**config.mk**
```make
export PLATFORM = asap7
export DESIGN_NAME = cbc_decrypt_logic_flat
export DESIGN_NICKNAME = d
export VERILOG_FILES = /design/src/rtl/cbc_decrypt_logic_pkg.sv /design/src/rtl/cbc_decrypt_logic_if.sv /design/src/rtl/cbc_decrypt_logic.sv /design/src/flat_wrapper.sv
export SDC_FILE = /design/constraint.sdc
export NUM_CORES = 1
export LEC_CHECK = 0
export CORE_ASPECT_RATIO = 1.4
export CORE_MARGIN = 3
export CORE_UTILIZATION = 45
export CORNER = WC
export DETAILED_ROUTE_END_ITERATION = 7
export DONT_BUFFER_PORTS = 1
export PLACE_DENSITY = 0.71
export SETUP_SLACK_MARGIN = 40.0
export SLEW_MARGIN = 20
export SYNTH_ARGS = -nofsm -noshare
export SYNTH_HDL_FRONTEND = slang
export SYNTH_SLANG_ARGS = --single-unit
```
**constraint.sdc**
```tcl
# times in ps, capacitances in fF
create_clock -name clk -period 11870 [get_ports clk]
set_input_delay 2967.5 -clock clk [delete_from_list [all_inputs] [get_ports clk]]
set_output_delay 2967.5 -clock clk [all_outputs]
set_load 2 [all_outputs]
```
**src/rtl/cbc_decrypt_logic_pkg.sv**
```systemverilog
// Shared types and reset constants for the CBC decryption wrapper.
// Block width, controller state encoding and register reset values.
package cbc_pkg;
  localparam int BLOCK_W = 128;

  typedef logic [BLOCK_W-1:0] block_t;

  typedef enum logic [1:0] {
    IDLE,
    START,
    WAIT,
    OUTPUT
  } cbc_dec_state_t;

  localparam cbc_dec_state_t RST_STATE = IDLE;
  localparam block_t         RST_BLOCK = '0;
  localparam logic           RST_FLAG  = 1'b0;
endpackage

```
**src/rtl/cbc_decrypt_logic_if.sv**
```systemverilog
// Ciphertext-in / plaintext-out stream handshakes of the CBC wrapper.
// master drives blocks and consumes plaintext; slave is the wrapper.
interface cbc_decrypt_logic_if;
  import cbc_pkg::*;

  logic   in_valid;
  logic   in_ready;
  block_t ciphertext;
  block_t key;
  block_t iv;
  logic   new_message;
  logic   out_valid;
  logic   out_ready;
  block_t plaintext;

  modport master (
    output in_valid,
    output ciphertext,
    output key,
    output iv,
    output new_message,
    output out_ready,
    input  in_ready,
    input  out_valid,
    input  plaintext
  );

  modport slave (
    input  in_valid,
    input  ciphertext,
    input  key,
    input  iv,
    input  new_message,
    input  out_ready,
    output in_ready,
    output out_valid,
    output plaintext
  );
endinterface

```
**src/rtl/cbc_decrypt_logic.sv**
```systemverilog
// CBC decryption wrapper around an external AES-128 inverse core:
// P_i = D_K(C_i) ^ C_(i-1), with watchdog on the core's completion.
module cbc_decrypt_logic
  import cbc_pkg::*;
#(
  parameter int TIMEOUT_CYCLES = 64,
  parameter int CNT_W          = 16
) (
  input  logic               clk,
  input  logic               rst,
  cbc_decrypt_logic_if.slave bus,
  output logic [CNT_W-1:0]   block_count,
  output logic               err,
  output logic               aes_start,
  output block_t             aes_ciphertext,
  output block_t             aes_key,
  input  logic               aes_done,
  input  block_t             aes_plaintext
);

  localparam int WD_W = $clog2(TIMEOUT_CYCLES + 1);
  localparam logic [WD_W-1:0] WD_LAST = WD_W'(TIMEOUT_CYCLES - 1);

  cbc_dec_state_t   r_state;
  block_t           r_prev_ct;
  block_t           r_cur_ct;
  block_t           r_key;
  block_t           r_pt;
  logic [WD_W-1:0]  r_wd_cnt;
  logic [CNT_W-1:0] r_cnt;
  logic             r_err;
  logic             r_start;
  logic             r_out_valid;

  logic w_accept;
  logic w_xfer;
  logic w_timeout;

  // in_ready is held low for the whole time rst is asserted
  assign bus.in_ready = (r_state == IDLE) & ~rst;
  assign w_accept     = bus.in_valid & bus.in_ready;
  assign w_xfer       = r_out_valid & bus.out_ready;
  assign w_timeout    = (r_wd_cnt == WD_LAST);

  assign bus.out_valid  = r_out_valid;
  assign bus.plaintext  = r_pt;
  assign block_count    = r_cnt;
  assign err            = r_err;
  assign aes_start      = r_start;
  assign aes_ciphertext = r_cur_ct;
  assign aes_key        = r_key;

  always_ff @(posedge clk or posedge rst) begin
    if (rst) begin
      r_state     <= RST_STATE;
      r_prev_ct   <= RST_BLOCK;
      r_cur_ct    <= RST_BLOCK;
      r_key       <= RST_BLOCK;
      r_pt        <= RST_BLOCK;
      r_wd_cnt    <= '0;
      r_cnt       <= '0;
      r_err       <= RST_FLAG;
      r_start     <= RST_FLAG;
      r_out_valid <= RST_FLAG;
    end else begin
      r_start <= 1'b0;
      unique case (r_state)
        IDLE: begin
          if (w_accept) begin
            r_cur_ct <= bus.ciphertext;
            r_key    <= bus.key;
            if (bus.new_message) begin
              r_prev_ct <= bus.iv;
              r_cnt     <= '0;
              r_err     <= 1'b0;
            end
            r_start <= 1'b1;
            r_state <= START;
          end
        end
        START: begin
          r_wd_cnt <= '0;
          r_state  <= WAIT;
        end
        WAIT: begin
          r_wd_cnt <= r_wd_cnt + 1'b1;
          // completion wins over a watchdog expiring in the same cycle
          if (aes_done) begin
            r_pt        <= aes_plaintext ^ r_prev_ct;
            r_prev_ct   <= r_cur_ct;
            r_out_valid <= 1'b1;
            r_state     <= OUTPUT;
          end else if (w_timeout) begin
            r_err   <= 1'b1;
            r_state <= IDLE;
          end
        end
        OUTPUT: begin
          if (w_xfer) begin
            r_out_valid <= 1'b0;
            r_cnt       <= r_cnt + 1'b1;
            r_state     <= IDLE;
          end
        end
      endcase
    end
  end

endmodule
```
**src/flat_wrapper.sv**
```systemverilog
// flat-port wrapper written by rule: the top's interface ports become plain ports
module cbc_decrypt_logic_flat import cbc_pkg::*;
#(
  parameter int TIMEOUT_CYCLES = 64,
  parameter int CNT_W          = 16
)
  (clk, rst, block_count, err, aes_start, aes_ciphertext, aes_key, aes_done, aes_plaintext, bus_in_valid, bus_ciphertext, bus_key, bus_iv, bus_new_message, bus_out_ready, bus_in_ready, bus_out_valid, bus_plaintext);
  cbc_decrypt_logic_if bus_i ();
  input  logic clk;
  input  logic rst;
  output logic [CNT_W-1:0] block_count;
  output logic err;
  output logic aes_start;
  output block_t aes_ciphertext;
  output block_t aes_key;
  input  logic aes_done;
  input  block_t aes_plaintext;
  input wire logic [$bits(bus_i.in_valid)-1:0] bus_in_valid;
  input wire logic [$bits(bus_i.ciphertext)-1:0] bus_ciphertext;
  input wire logic [$bits(bus_i.key)-1:0] bus_key;
  input wire logic [$bits(bus_i.iv)-1:0] bus_iv;
  input wire logic [$bits(bus_i.new_message)-1:0] bus_new_message;
  input wire logic [$bits(bus_i.out_ready)-1:0] bus_out_ready;
  output wire logic [$bits(bus_i.in_ready)-1:0] bus_in_ready;
  output wire logic [$bits(bus_i.out_valid)-1:0] bus_out_valid;
  output wire logic [$bits(bus_i.plaintext)-1:0] bus_plaintext;
  assign bus_i.in_valid = bus_in_valid;
  assign bus_i.ciphertext = bus_ciphertext;
  assign bus_i.key = bus_key;
  assign bus_i.iv = bus_iv;
  assign bus_i.new_message = bus_new_message;
  assign bus_i.out_ready = bus_out_ready;
  assign bus_in_ready = bus_i.in_ready;
  assign bus_out_valid = bus_i.out_valid;
  assign bus_plaintext = bus_i.plaintext;
  cbc_decrypt_logic #(.TIMEOUT_CYCLES(TIMEOUT_CYCLES), .CNT_W(CNT_W)) u_core (.clk(clk), .rst(rst), .bus(bus_i), .block_count(block_count), .err(err), .aes_start(aes_start), .aes_ciphertext(aes_ciphertext), .aes_key(aes_key), .aes_done(aes_done), .aes_plaintext(aes_plaintext));
endmodule
```
---- Word level (Yosys, flattened, before mapping) ----
Cells that the tools add are included.
word-level totals
  register bits after elaboration ......... 540
  input bits .............................. 518
  word-level logic and storage cells ...... 64
operators by class
  add/subtract/negate cells ............... 2
  equality and inequality tests ........... 11
  multiplexer cells ....................... 24
  bitwise operators ....................... 5
  reduce and logical (&&, ||, !) cells .... 12
operators with widths
  operator               count
  $mux 128               3
  $pmux 128 s2           1
  $xor 128x128->128      1
  $mux 16                3
  $pmux 16 s2            1
  $add 16x1->16 const B  1
  $pmux 7 s2             1
  $mux 1                 8
  $mux 2                 4
  $pmux 2 s4             1
  $reduce_and 4->1       2
  $reduce_bool 2->1      4
  $add 7x1->7 const B    1
  $eq 7x6->1 const B     1
  $ne 2x1->1 const B     3
  $ne 2x2->1 const B     3
  $reduce_and 3->1       2
  $reduce_and 5->1       1
  $eq 2x2->1 const B     2
  $pmux 1 s2             2
  $reduce_and 2->1       2
  $and 1x1->1            3
  $ne 3x2->1 const B     1
  $eq 2x1->1 const B     1
  other kinds (2)        2

---- Longest topological paths before layout ----
Gate-level depths: netlist of run 1.
  word-level depth ........................ 5
  mapped depth ............................ 8
  mapped depth without buffers ............ 5

---- Least setup slack after synthesis of run 1 ----
No wires, ideal clock.
  kind .................................... in2reg
  start ................................... input port rst
  end ..................................... register u_core.r_prev_ct[100]
  arrival ................................. 6258.8 ps
  slack ................................... 5597.0 ps
  cell stages on the path ................. 7
  path buffers ............................ 2
  cells stage by stage .................... INVx1 AND5x1 OA21x2 BUFx2 BUFx2 OA211x2 AOI21x1
between the ends
  cells in the longest elaborated chain, start to end .. 5
RTL lines
  element                     RTL line                 source
  start, declared             flat_wrapper.sv:10       input logic rst;
  $not 1->1                   cbc_decrypt_logic.sv:40  assign bus.in_ready = (r_state == IDLE) & ~rst;
  $and 1x1->1                 cbc_decrypt_logic.sv:40
  $and 1x1->1                 cbc_decrypt_logic.sv:41  assign w_accept = bus.in_valid & bus.in_ready;
  $ne 2x1->1 (no line)        --
  $reduce_and 4->1 (no line)  --
  end signal, assigned        cbc_decrypt_logic.sv:73  r_prev_ct <= bus.iv;
  end signal, assigned        cbc_decrypt_logic.sv:90  r_prev_ct <= r_cur_ct;
  end, declared               cbc_decrypt_logic.sv:25  block_t r_prev_ct;
Every way passes these cells.
A chain may end at the register's enable or synchronous reset.

---- Final worst setup path of run 1 ----
  start ................................... input port rst
  end ..................................... output port bus_in_ready
between the ends
  cells in the longest elaborated chain, start to end .. 2
RTL lines
  element        RTL line                 source
  $not 1->1      cbc_decrypt_logic.sv:40
  $and 1x1->1    cbc_decrypt_logic.sv:40
  end, declared  flat_wrapper.sv:24       output wire logic [$bits(bus_i.in_ready)-1:0] bus_in_ready;
Every way passes these cells.

==> summary.txt, run 1 <==
Floorplan
  • Row count: 126
  • Starting Density: 45.4%
  • Ports: 922
  • Floorplan die area: 1230 um2
  • CORE AREA: between 800 and 900 um2
  • Die X: 30.5 um
  • Die height: 40.3 um

Logic synthesis
  • Cell count after synthesis: 2501
  • Ys Warns: 1
  • Mapped Avg Cell Area: 0.151 um2
  • Netlist cell types: 30
  • Mapped Area: about 380 um2
  • Seq/Total Area, Yosys: 54.2%
  • Flops & latches, synth: 540

Global route
  • Overall Global Routing Usage: 11.4%
  • GRT Residual Overflow: 0
  • First-pass GRT wire length: 16.4 mm
  • Vias in the first global route: 21500
  • Largest net degree at the start of global routing: 98

Job
  • Max-Cap Viols: 0

Final layout
  • Post-layout nets: ~3500
  • Antenna Cells: 0
  • Share of layout cells above drive strength 1: 34.2%
  • Multi-input gate area: between 100 and 150 um2
  • Reg area: about 200 um2
  • Fill count: 3897
  • Area Overhead vs Synth: 10.0%
  • Commonest cells after routing, fill and taps aside: DFFASRHQNx1 (540), TIEHIx1 (540), INVx1 (418)
  • Final core utilization: 50.0%

Worst setup path
  • Crit path max-delay cell type: NOR2x1
  • Critical path class: in -> out
  • Worst Setup Start Kind: primary input
  • RR Endpoint: u_core.aes_ciphertext[56]
  • Worst-path fanout max: 4
  • Worst EP arrival: 2995 ps
  • Worst reg2reg path depth: 7
  • Setup slack, reg-to-reg: 10938 ps
  • Crit-path cells: NOR2x1
  • Critical Path Sink Type: output port
  • Number of buffers and inverters on the critical path: 0
  • Crit path launch: rst
  • Req. time, crit path: 8903 ps
  • Largest delay contributor family on the critical path: simple AND/OR/NAND/NOR gates
  • FF-to-FF Start: u_core.r_state[0]
  • Max incr delay on CP: 26 ps

Clocking
  • CTS tree: done
  • Clk buf depth: 3
  • Worst-Skew Late Latency: between 150 and 200 ps
  • Number of buffers added for setup after CTS: 0
  • Num CTS Buffers: 30
  • Cts hold-fix bufs: 0
  • Clock Pin Slew Worst Setup and Hold Paths: about 24 ps
  • # clock sinks: between 500 and 600
  • Root Buffer: BUFx8
  • Post-CTS resize count: 0
  • CTS H-tree depth: 1

Routing
  • DR DRC count: 0
  • DR vias: 24700
  • Detailed Route Iter0 Violations: between 500 and 600
  • Detailed Route WL: between 10 and 15 mm
  • Post-DR vias/cell: 7.65
  • DRT antenna net count: 0
  • Wire per inst: 3.80 um
  • Drt pass-1 iters: 4

Min path
  • Hold Crit Class: reg -> reg
  • Worst Hold Path EP: u_core.r_prev_ct[25]
  • Cells on Worst Hold Path: 1
  • HP Start: u_core.r_prev_ct[25]

Place
  • Placer Congestion: 0.649
  • Post-DP HPWL: 10.1 mm
  • Port Buffer Count: 0

Power
  • P_leak: 3810 nW
  • Maximum VDD drop: ~160 uV
  • Pwr/cell area: between 400 and 500 nW/um2

Timing
  • Final Slew Violations: 0
  • # setup viols final: 0
  • Final Hold Fails: 0
  • RSZ-0062 raised after global routing: false
  • Final TNS setup: 0 ps
  • Slew @ Worst Pin: roughly 260 ps
  • Final worst-path cycle share: 50.2%
  • Min cycle time layout: 5962 ps
  • Setup Skew: between 15 and 20 ps
  • Relative slew slack: 19.2%
  • Max Fclk: 0.168 GHz

Status
  • Run status: completed
-- where the power goes --
part	switching (mW)	internal (mW)
combinational	0.0491	0.0364
sequential	0.0115	0.0743
clock	0.0150	0.0168
-- cell type report --
type	count	share of cell area (%)
sequential	540	49.2
timing repair buffer	36	1.21
clock inverter	14	0.375
inverter	420	4.44
multi-input combinational	1388	34.5
clock buffer	42	2.79
tap	252	1.77
tie	540	5.68
-- worst max path at each step --
stage	to	slack (ps)	depth (start not counted)
floorplan	u_core.r_prev_ct[100]	5597	7
global placement	bus_in_ready	5908	1
detailed placement	bus_in_ready	5909	1
CTS	bus_in_ready	5909	1
global route	bus_in_ready	5907	1
finish	bus_in_ready	5908	1
-- cell families after synthesis --
kind of cell,synth area share [%]
XOR/XNOR,5.69
AND/OR/NAND/NOR,13.5
other,0.0116
buffers and inverters,7.85
flip-flops,54.2
AO/OA/AOI/OAI,18.8
-- synthesized netlist by cell type --
| cell type | instances | area [um2] |
|---|---|---|
| INVx2 | 1 | 0.0583 |
| NAND2x2 | 1 | 0.146 |
| OR3x1 | 13 | 1.14 |
| NOR2x1 | 6 | 0.525 |
| AND2x2 | 137 | 12.0 |
| BUFx6f | 1 | 0.146 |
| AND4x1 | 1 | 0.102 |
| INVx1 | 419 | 18.3 |
| TIEHIx1 | 1 | 0.0437 |
| OR4x2 | 2 | 0.233 |
| BUFx3 | 8 | 0.700 |
| AND3x1 | 11 | 0.962 |
| AND5x1 | 1 | 0.117 |
| AO21x1 | 142 | 12.4 |
| OR5x2 | 2 | 0.262 |
| AOI21x1 | 132 | 15.4 |
| XNOR2x2 | 134 | 21.5 |
| OR2x2 | 258 | 22.6 |
| OR4x1 | 5 | 0.510 |
| BUFx2 | 143 | 10.4 |
| OR2x4 | 1 | 0.117 |
| AO32x1 | 3 | 0.350 |
| OA21x2 | 259 | 26.4 |
| OAI21x1 | 7 | 0.816 |
| AO221x1 | 1 | 0.146 |
| NAND2x1 | 135 | 11.8 |
| OA211x2 | 131 | 15.3 |
| DFFASRHQNx1 | 540 | 205 |
| AOI211x1 | 1 | 0.175 |
| OR5x1 | 5 | 0.583 |
-- metal layers --
layer / GRT usage, % / up-vias / wire (um)
M2: 20.7 / 13500 / 3420
M4: 13.0 / 430 / 3220
M3: 18.6 / 2536 / 4700
M1: - / 8202 / -
M7: 0 / - / 0
M6: 0 / 0 / 4
M5: 5.05 / 20 / 936
-- registers in the layout, indices dropped and copies added, names as in the netlist --
name                   cells
u_core.block_count        16
u_core.aes_ciphertext    128
u_core.aes_key           128
u_core.bus.out_valid       1
u_core.err                 1
u_core.r_wd_cnt            7
u_core.aes_start           1
u_core.r_prev_ct         128
u_core.r_state             2
u_core.bus.plaintext     128
-- through the flow --
step | total power, mW | setup WS [ps] | hold WS (ps) | instances | area (um2)
floorplan | 0.163 | 5597 | 81.6 | 3040 | 402
global placement | 0.175 | 5908 | 87.8 | 3169 | 401
detailed placement | 0.176 | 5909 | 88.9 | 3169 | 401
CTS | 0.208 | 5909 | 88.5 | 3225 | 414
global route | 0.214 | 5907 | 89.9 | 3232 | 416
finish | 0.207 | 5908 | 87.6 | 3232 | 416
Note: power is estimated with default switching activity, not from simulation.
==> inputs of run 2 (changes only) <==
==> constraint.sdc (replaced) <==
# times in ps, capacitances in fF
create_clock -name clk -period 5650 [get_ports clk]
set_input_delay 1412.5 -clock clk [delete_from_list [all_inputs] [get_ports clk]]
set_output_delay 1412.5 -clock clk [all_outputs]
set_load 2 [all_outputs]
==> run 2 against run 1 <==
Net effect:
- sequential share of layout area hardly changed
- combinational power grew 110%
- die area is the same
- clock power increased by 100%
- clock skew increased by 3.3 ps
- clock-buffer cell count increased by 3
- critical path depth is the same
- utilization is essentially flat
- flip-flop and latch count did not move
- total power rose by 110%
- non-clock buffer count up 5
- routed wire length is 0.87% higher
==> summary.txt, run 2 (synthesis results as in run 1) <==
Floorplan
  • Starting Density: 45.4% (unchanged)
  • Row count: 126 (unchanged)
  • CORE AREA: 832 um2 (unchanged)
  • Ports: 922 (unchanged)
  • Die height: 40.3 um (unchanged)
  • Die X: 30.5 um (unchanged)
  • Floorplan die area: 1230 um2 (unchanged)

Clocking
  • # clock sinks: 540 (unchanged)
  • Worst-Skew Late Latency: 155 ps (was 154 ps)
  • CTS H-tree depth: 1 (unchanged)
  • CTS tree: done (unchanged)
  • Root Buffer: BUFx8 (unchanged)
  • Cts hold-fix bufs: 0 (unchanged)
  • Clk buf depth: 3 (unchanged)
  • Clock Pin Slew Worst Setup and Hold Paths: 22 ps (was 24 ps)
  • Num CTS Buffers: 30 (unchanged)
  • Post-CTS resize count: 0 (unchanged)
  • Number of buffers added for setup after CTS: 0 (unchanged)

Place
  • Placed cell areas: 401 um2 (about the same)
  • Placed Cells incl. Taps: 3172 (was 3169)
  • Port Buffer Count: 0 (unchanged)
  • Setup Slack @ Placement: 2798 ps (was 5909 ps)
  • Placer Congestion: 0.645 (was 0.649)
  • Post-DP HPWL: 10.2 mm (was 10.1 mm)

Worst setup path
  • Worst Setup Start Kind: primary input (unchanged)
  • Number of buffers and inverters on the critical path: 0 (unchanged)
  • Crit-path cells: NOR2x1 (unchanged)
  • Worst-path fanout max: 4 (unchanged)
  • Req. time, crit path: 4238 ps (was 8903 ps)
  • Critical Path Sink Type: output port (unchanged)
  • Worst EP arrival: 1438 ps (was 2995 ps)
  • Largest delay contributor family on the critical path: simple AND/OR/NAND/NOR gates (unchanged)
  • Crit path max-delay cell type: NOR2x1 (unchanged)
  • Critical path class: in -> out (unchanged)
  • Max incr delay on CP: 25 ps (was 26 ps)

Global route
  • GRT Residual Overflow: 0 (unchanged)
  • Overall Global Routing Usage: 11.5% (was 11.4%)
  • First-pass GRT wire length: 16.7 mm (was 16.4 mm)
  • Vias in the first global route: 22000 (was 21500)
  • Largest net degree at the start of global routing: 88 (was 98)

Status
  • Run status: completed (unchanged)

Timing
  • Min cycle time layout: about 2900 ps
  • Slew @ Worst Pin: 253 ps (was 258 ps)
  • Final Slew Violations: 0 (unchanged)
  • Final TNS setup: 0 ps (unchanged)
  • Final WS setup: 2799 ps (was 5908 ps)
  • Final worst-path cycle share: 50.5%
  • Setup Skew: 20.5 ps (was 17.2 ps)
  • Max Fclk: 0.351 GHz
  • Hold WS: 87.4 ps (was 87.6 ps)
  • Relative slew slack: 21.0% (was 19.2%)
  • Final Hold Fails: 0 (unchanged)
  • # setup viols final: 0 (unchanged)
  • RSZ-0062 raised after global routing: false (unchanged)

Final layout
  • Area Overhead vs Synth: 10.0% (about the same)
  • Post-route design area: 416 um2 (about the same)
  • Commonest cells after routing, fill and taps aside: DFFASRHQNx1 (540), TIEHIx1 (540), INVx1 (418) (unchanged)
  • Share of layout cells above drive strength 1: 34.3% (was 34.2%)
  • Antenna Cells: 0 (unchanged)
  • Final non-filler cell total: 3235 (was 3232)
  • Post-layout nets: 3479 (was 3474)

Routing
  • DR DRC count: 0 (unchanged)
  • Post-DR vias/cell: 7.71 (was 7.65)
  • Wire per inst: 3.83 um (was 3.80 um)
  • Detailed Route WL: 12.4 mm (was 12.3 mm)
  • Detailed Route Iter0 Violations: 606 (was 573)
  • DRT antenna net count: 0 (unchanged)
  • Drt pass-1 iters: 4 (unchanged)
  • DR vias: 25000 (was 24700)

Power
  • Maximum VDD drop: 334 uV (was 163 uV)
  • P_leak: 3810 nW (about the same)
  • Pwr/cell area: 1030 nW/um2 (was 498 nW/um2)

Job
  • Max-Cap Viols: 0 (unchanged)

Min path
  • Hold Crit Class: reg -> reg (unchanged)
## run 2: power breakdown
group / internal (mW) / switching (mW)
Clock: 0.0344 / 0.0307
Sequential: 0.156 / 0.0245
Combinational: 0.0770 / 0.103
Total: 0.268 / 0.158
## run 2: cell type report
| class | instances | area, um2 |
|---|---|---|
| fill | 3898 | 416 |
| sequential | 540 | 205 |
| multi-input combinational | 1388 | 144 |
| tie | 540 | 23.6 |
| inverter | 420 | 18.5 |
| clock buffer | 45 | 11.6 |
| tap | 252 | 7.35 |
| timing repair buffer | 41 | 5.44 |
| clock inverter | 9 | 1.05 |
## run 2: final timing paths
path                                       from              endpoint  slack [ps]  depth (start not counted)
max                                         rst          bus_in_ready        2799                          1
min                        u_core.r_prev_ct[92]  u_core.r_prev_ct[92]          87                          1
max reg2reg                   u_core.r_state[1]  u_core.r_prev_ct[35]        4747                          9
min reg2reg                u_core.r_prev_ct[92]  u_core.r_prev_ct[92]          87                          1
max in group asynchronous                   rst  u_core.r_prev_ct[50]        3872                          5
min in group asynchronous                   rst    u_core.aes_key[85]        1247                          1
## run 2: per-stage QoR
stage / total power, mW / utilization [%]
floorplan: 0.339 / -
global placement: 0.363 / 48.2
detailed placement: 0.367 / 48.2
CTS: 0.432 / 49.7
global route: 0.445 / 50.0
finish: 0.430 / 50.0
## run 2: routing by layer
layer / wire [um] / global-route usage [%] / part of all wire (%) / vias to the layer above
M7: 0 / 0 / 0 / -
M4: 3320 / 13.5 / 27 / 506
M2: 3360 / 20.7 / 27 / 13600
M5: 941 / 5.03 / 7.6 / 26
M1: - / - / - / 8210
M3: 4760 / 18.9 / 38 / 2568
M6: 4 / 0 / 0.032 / 0
==> inputs of run 3 (changes only) <==
--- a/config.mk
+++ b/config.mk
@@ -5,6 +5,7 @@
 export SDC_FILE = /design/constraint.sdc
 export NUM_CORES = 1
 export LEC_CHECK = 0
+export ABC_AREA = 1
 export CORE_ASPECT_RATIO = 1.4
 export CORE_MARGIN = 3
 export CORE_UTILIZATION = 45
==> constraint.sdc (replaced) <==
# times in ps, capacitances in fF
create_clock -name clk -period 2960 [get_ports clk]
set_input_delay 740 -clock clk [delete_from_list [all_inputs] [get_ports clk]]
set_output_delay 740 -clock clk [all_outputs]
set_load 2 [all_outputs]
==> run 3 against run 2 <==
Net effect:
- die area grew 3.1%
- clock skew shrank 0.20 ps
- utilization decreased by 0.42 points
- cell area up 2.5%
- global-route usage shrank 0.34 points
- sequential share of layout area shrank 1.2 points
- routed wire length up 0.43%
- cell count up 5.3%
- clock power is 80% higher
- via count up 5.8%
- hold slack worse by 1.5 ps
- clock-buffer cell count is 6 lower
- largest cell class unchanged
==> summary.txt, run 3 <==
Routing
  • DR vias: 26400 (was 25000)
  • Drt pass-1 iters: 6 (was 4)
  • Detailed Route Iter0 Violations: 807 (was 606)
  • Wire per inst: 3.65 um (was 3.83 um)
  • M4 routed WL: 2.97 mm (was 3.32 mm)
  • Post-DR vias/cell: 7.75 (was 7.71)
  • DR DRC count: 0 (unchanged)
  • DRT M2 WL: 3.76 mm (was 3.36 mm)
  • DRT antenna net count: 0 (unchanged)
  • Detailed Route WL: 12.4 mm (about the same)
  • WL M3: 4.49 mm (was 4.76 mm)

Power
  • Maximum VDD drop: 657 uV (was 334 uV)
  • Clock power share: 14.0% (was 15.2%)
  • Flop pwr share: 39.2% (was 42.3%)
  • Pwr/cell area: 1980 nW/um2 (was 1030 nW/um2)
  • Cell internal pwr: 0.498 mW (was 0.268 mW)
  • P_leak: 3620 nW (was 3810 nW)
  • Comb pwr share: 46.8% (was 42.4%)
  • NetSw: 0.342 mW (was 0.158 mW)
  • Power, Total: 0.843 mW (was 0.430 mW)
  • Sw frac: 40.5% (was 36.9%)

Final layout
  • Area Overhead vs Synth: 8.66% (was 10.0%)
  • Antenna Cells: 0 (unchanged)
  • Commonest cells after routing, fill and taps aside: AO21x1 (652), DFFASRHQNx1 (540), TIEHIx1 (540) (was DFFASRHQNx1 (540), TIEHIx1 (540), INVx1 (418))
  • Final non-filler cell total: 3408 (was 3235)
  • Post-layout nets: 3652 (was 3479)
  • Commonest non-fill, non-tap cell in the layout: AO21x1
  • Share of layout cells above drive strength 1: 8.22% (was 34.3%)

Timing
  • Final worst-path cycle share: 51.5%
  • RSZ-0062 raised after global routing: false (unchanged)
  • Final Slew Violations: 0 (unchanged)
  • Min cycle time layout: 1525 ps
  • # setup viols final: 0 (unchanged)
  • Hold WS: 85.9 ps (was 87.4 ps)
  • Setup Skew: 20.3 ps (was 20.5 ps)
  • Final TNS setup: 0 ps (unchanged)
  • Max Fclk: roughly 0.66 GHz
  • Relative slew slack: 8.70% (was 21.0%)
  • Slew @ Worst Pin: 292 ps (was 253 ps)
  • Final Hold Fails: 0 (unchanged)

Worst setup path
  • Worst Setup Start Kind: primary input (unchanged)
  • Worst-path fanout max: 3 (was 4)
  • Setup slack, reg-to-reg: 2056 ps (was 4747 ps)
  • Max incr delay on CP: 43 ps (was 25 ps)
  • Critical path class: in -> out (unchanged)
  • Number of buffers and inverters on the critical path: 0 (unchanged)
  • Worst EP arrival: 785 ps (was 1438 ps)
  • Largest delay contributor family on the critical path: simple AND/OR/NAND/NOR gates (unchanged)
  • Crit-path cells: NOR2x1 (unchanged)
  • Req. time, crit path: 2220 ps (was 4238 ps)
  • Critical Path Sink Type: output port (unchanged)
  • Crit path max-delay cell type: NOR2x1 (unchanged)

Clocking
  • CTS H-tree depth: 1 (unchanged)
  • Number of buffers added for setup after CTS: 0 (unchanged)
  • CTS tree: done (unchanged)
  • Worst-Skew Late Latency: 153 ps (was 155 ps)
  • Clock Pin Slew Worst Setup and Hold Paths: 25 ps (was 22 ps)
  • # clock sinks: 540 (unchanged)
  • Root Buffer: BUFx8 (unchanged)
  • Clk buf depth: 3 (unchanged)
  • Num CTS Buffers: 29 (was 30)
  • Cts hold-fix bufs: 0 (unchanged)
  • Post-CTS resize count: 0 (unchanged)

Logic synthesis
  • Netlist cell types: 27 (was 30)
  • Ys Warns: 1 (unchanged)
  • Flops & latches, synth: 540 (unchanged)
  • Biggest area consumer among synthesized cells: DFFASRHQNx1 (unchanged)
  • Seq/Total Area, Yosys: 52.2% (was 54.2%)
  • Fraction of registers with async set/reset: 100% (unchanged)
  • Post-synth top cells: AO21x1 (652), DFFASRHQNx1 (540), INVx1 (420), NOR2x1 (293), AND3x1 (262) (was DFFASRHQNx1 (540), INVx1 (419), OA21x2 (259), OR2x2 (258), BUFx2 (143))
  • Mapped Area: 392 um2 (was 378 um2)
  • Mapped Avg Cell Area: 0.145 um2 (was 0.151 um2)
  • Synth area leaders: DFFASRHQNx1 (52%), AO21x1 (15%), NOR2x1 (6.5%), AND3x1 (5.8%), XNOR2x2 (5.3%) (was DFFASRHQNx1 (54%), OA21x2 (7.0%), OR2x2 (6.0%), XNOR2x2 (5.7%), INVx1 (4.8%))
  • Area share of the largest cell type after synthesis: 52.2% (was 54.2%)
  • Most common cell in the synthesized netlist: AO21x1 (was DFFASRHQNx1)
  • Cell count after synthesis: 2708 (was 2501)
  • Dominant synthesized flop cell: DFFASRHQNx1 (unchanged)

Place
  • Placer Congestion: 0.595 (was 0.645)
  • Placed Cells incl. Taps: 3344 (was 3172)
  • Post-DP HPWL: 9.99 mm (was 10.2 mm)
  • Port Buffer Count: 0 (unchanged)

Floorplan
  • CORE AREA: 860 um2 (was 832 um2)
  • Die X: 31.0 um (was 30.5 um)
  • Floorplan die area: 1270 um2 (was 1230 um2)
  • Starting Density: 45.6% (was 45.4%)
  • Ports: 922 (unchanged)
  • Row count: 128 (was 126)
  • Die height: 40.9 um (was 40.3 um)

Job
  • Max-Cap Viols: 0 (unchanged)

Global route
  • Vias in the first global route: 22600 (was 22000)
  • Overall Global Routing Usage: 11.2% (was 11.5%)
  • First-pass GRT wire length: 16.8 mm (was 16.7 mm)
  • Largest net degree at the start of global routing: 260 (was 88)
  • GRT Residual Overflow: 0 (unchanged)

Min path
  • Hold Crit Class: reg -> reg (unchanged)

Status
  • Run status: completed (unchanged)
==> run 3: cell types whose count changed after synthesis, moves of 13 or more <==
cell	delta
AND2x2	-117
AND3x1	+251
AO21x1	+510
AOI21x1	-123
BUFx12f	+13
BUFx2	-38
BUFx3	+45
BUFx6f	+14
NAND2x1	-107
NOR2x1	+287
OA211x2	-131
OA21x2	-253
OAI21x1	+135
OR2x2	-258
==> run 3: through the flow <==
stage | setup slack [ps] | instance area (um2) | util, %
after floorplan | 533 | 416 | -
final | 1435 | 426 | 49.5
after global routing | 1430 | 426 | 49.5
after CTS | 1432 | 421 | 49.0
after global placement | 1434 | 408 | 47.5
after detailed placement | 1431 | 409 | 47.6
==> run 3: final cells by class <==
class	count	area, um2
tie	540	23.6
clock inverter	10	1.60
tap	256	7.46
inverter	424	18.9
clock buffer	39	10.4
multi-input combinational	1555	151
timing repair buffer	44	8.88
sequential	540	205
fill	4268	434
==> run 3: cell families (layout without fill, tap and decap cells) <==
kind of cell / Yosys count / after routing / share of synthesized area (%)
xor+xnor: 129 / 129 / 5.27
compound gates: 811 / 811 / 19.3
simple gates: 615 / 615 / 13.9
flops: 540 / 540 / 52.2
buf+inv: 612 / 517 / 9.37
other cells: 1 / 540 / 0.0112
==> run 3: power by group through the flow <==
stage	Clock, mW	Sequential, mW	Combinational [mW]
finish	0.118	0.330	0.395
global route	0.124	0.335	0.418
CTS	0.119	0.331	0.394
detailed placement	0	0.334	0.393
global placement	0	0.332	0.390
floorplan	0	0.328	0.360
==> run 3: worst paths after layout <==
check                                        to                  from  cells past startpoint
max reg2reg                u_core.r_prev_ct[71]     u_core.r_state[1]                      9
min                        u_core.bus.out_valid  u_core.bus.out_valid                      1
max                                bus_in_ready                   rst                      1
min in group asynchronous    u_core.aes_key[85]                   rst                      1
min reg2reg                u_core.bus.out_valid  u_core.bus.out_valid                      1
max in group asynchronous  u_core.r_prev_ct[69]                   rst                      4
==> run 3: routing by layer <==
metal	GRT usage [%]	vias up
M7	0	-
M6	0	10
M5	6.24	20
M4	11.3	495
M3	16.9	2553
M2	22.2	14400
M1	-	8920
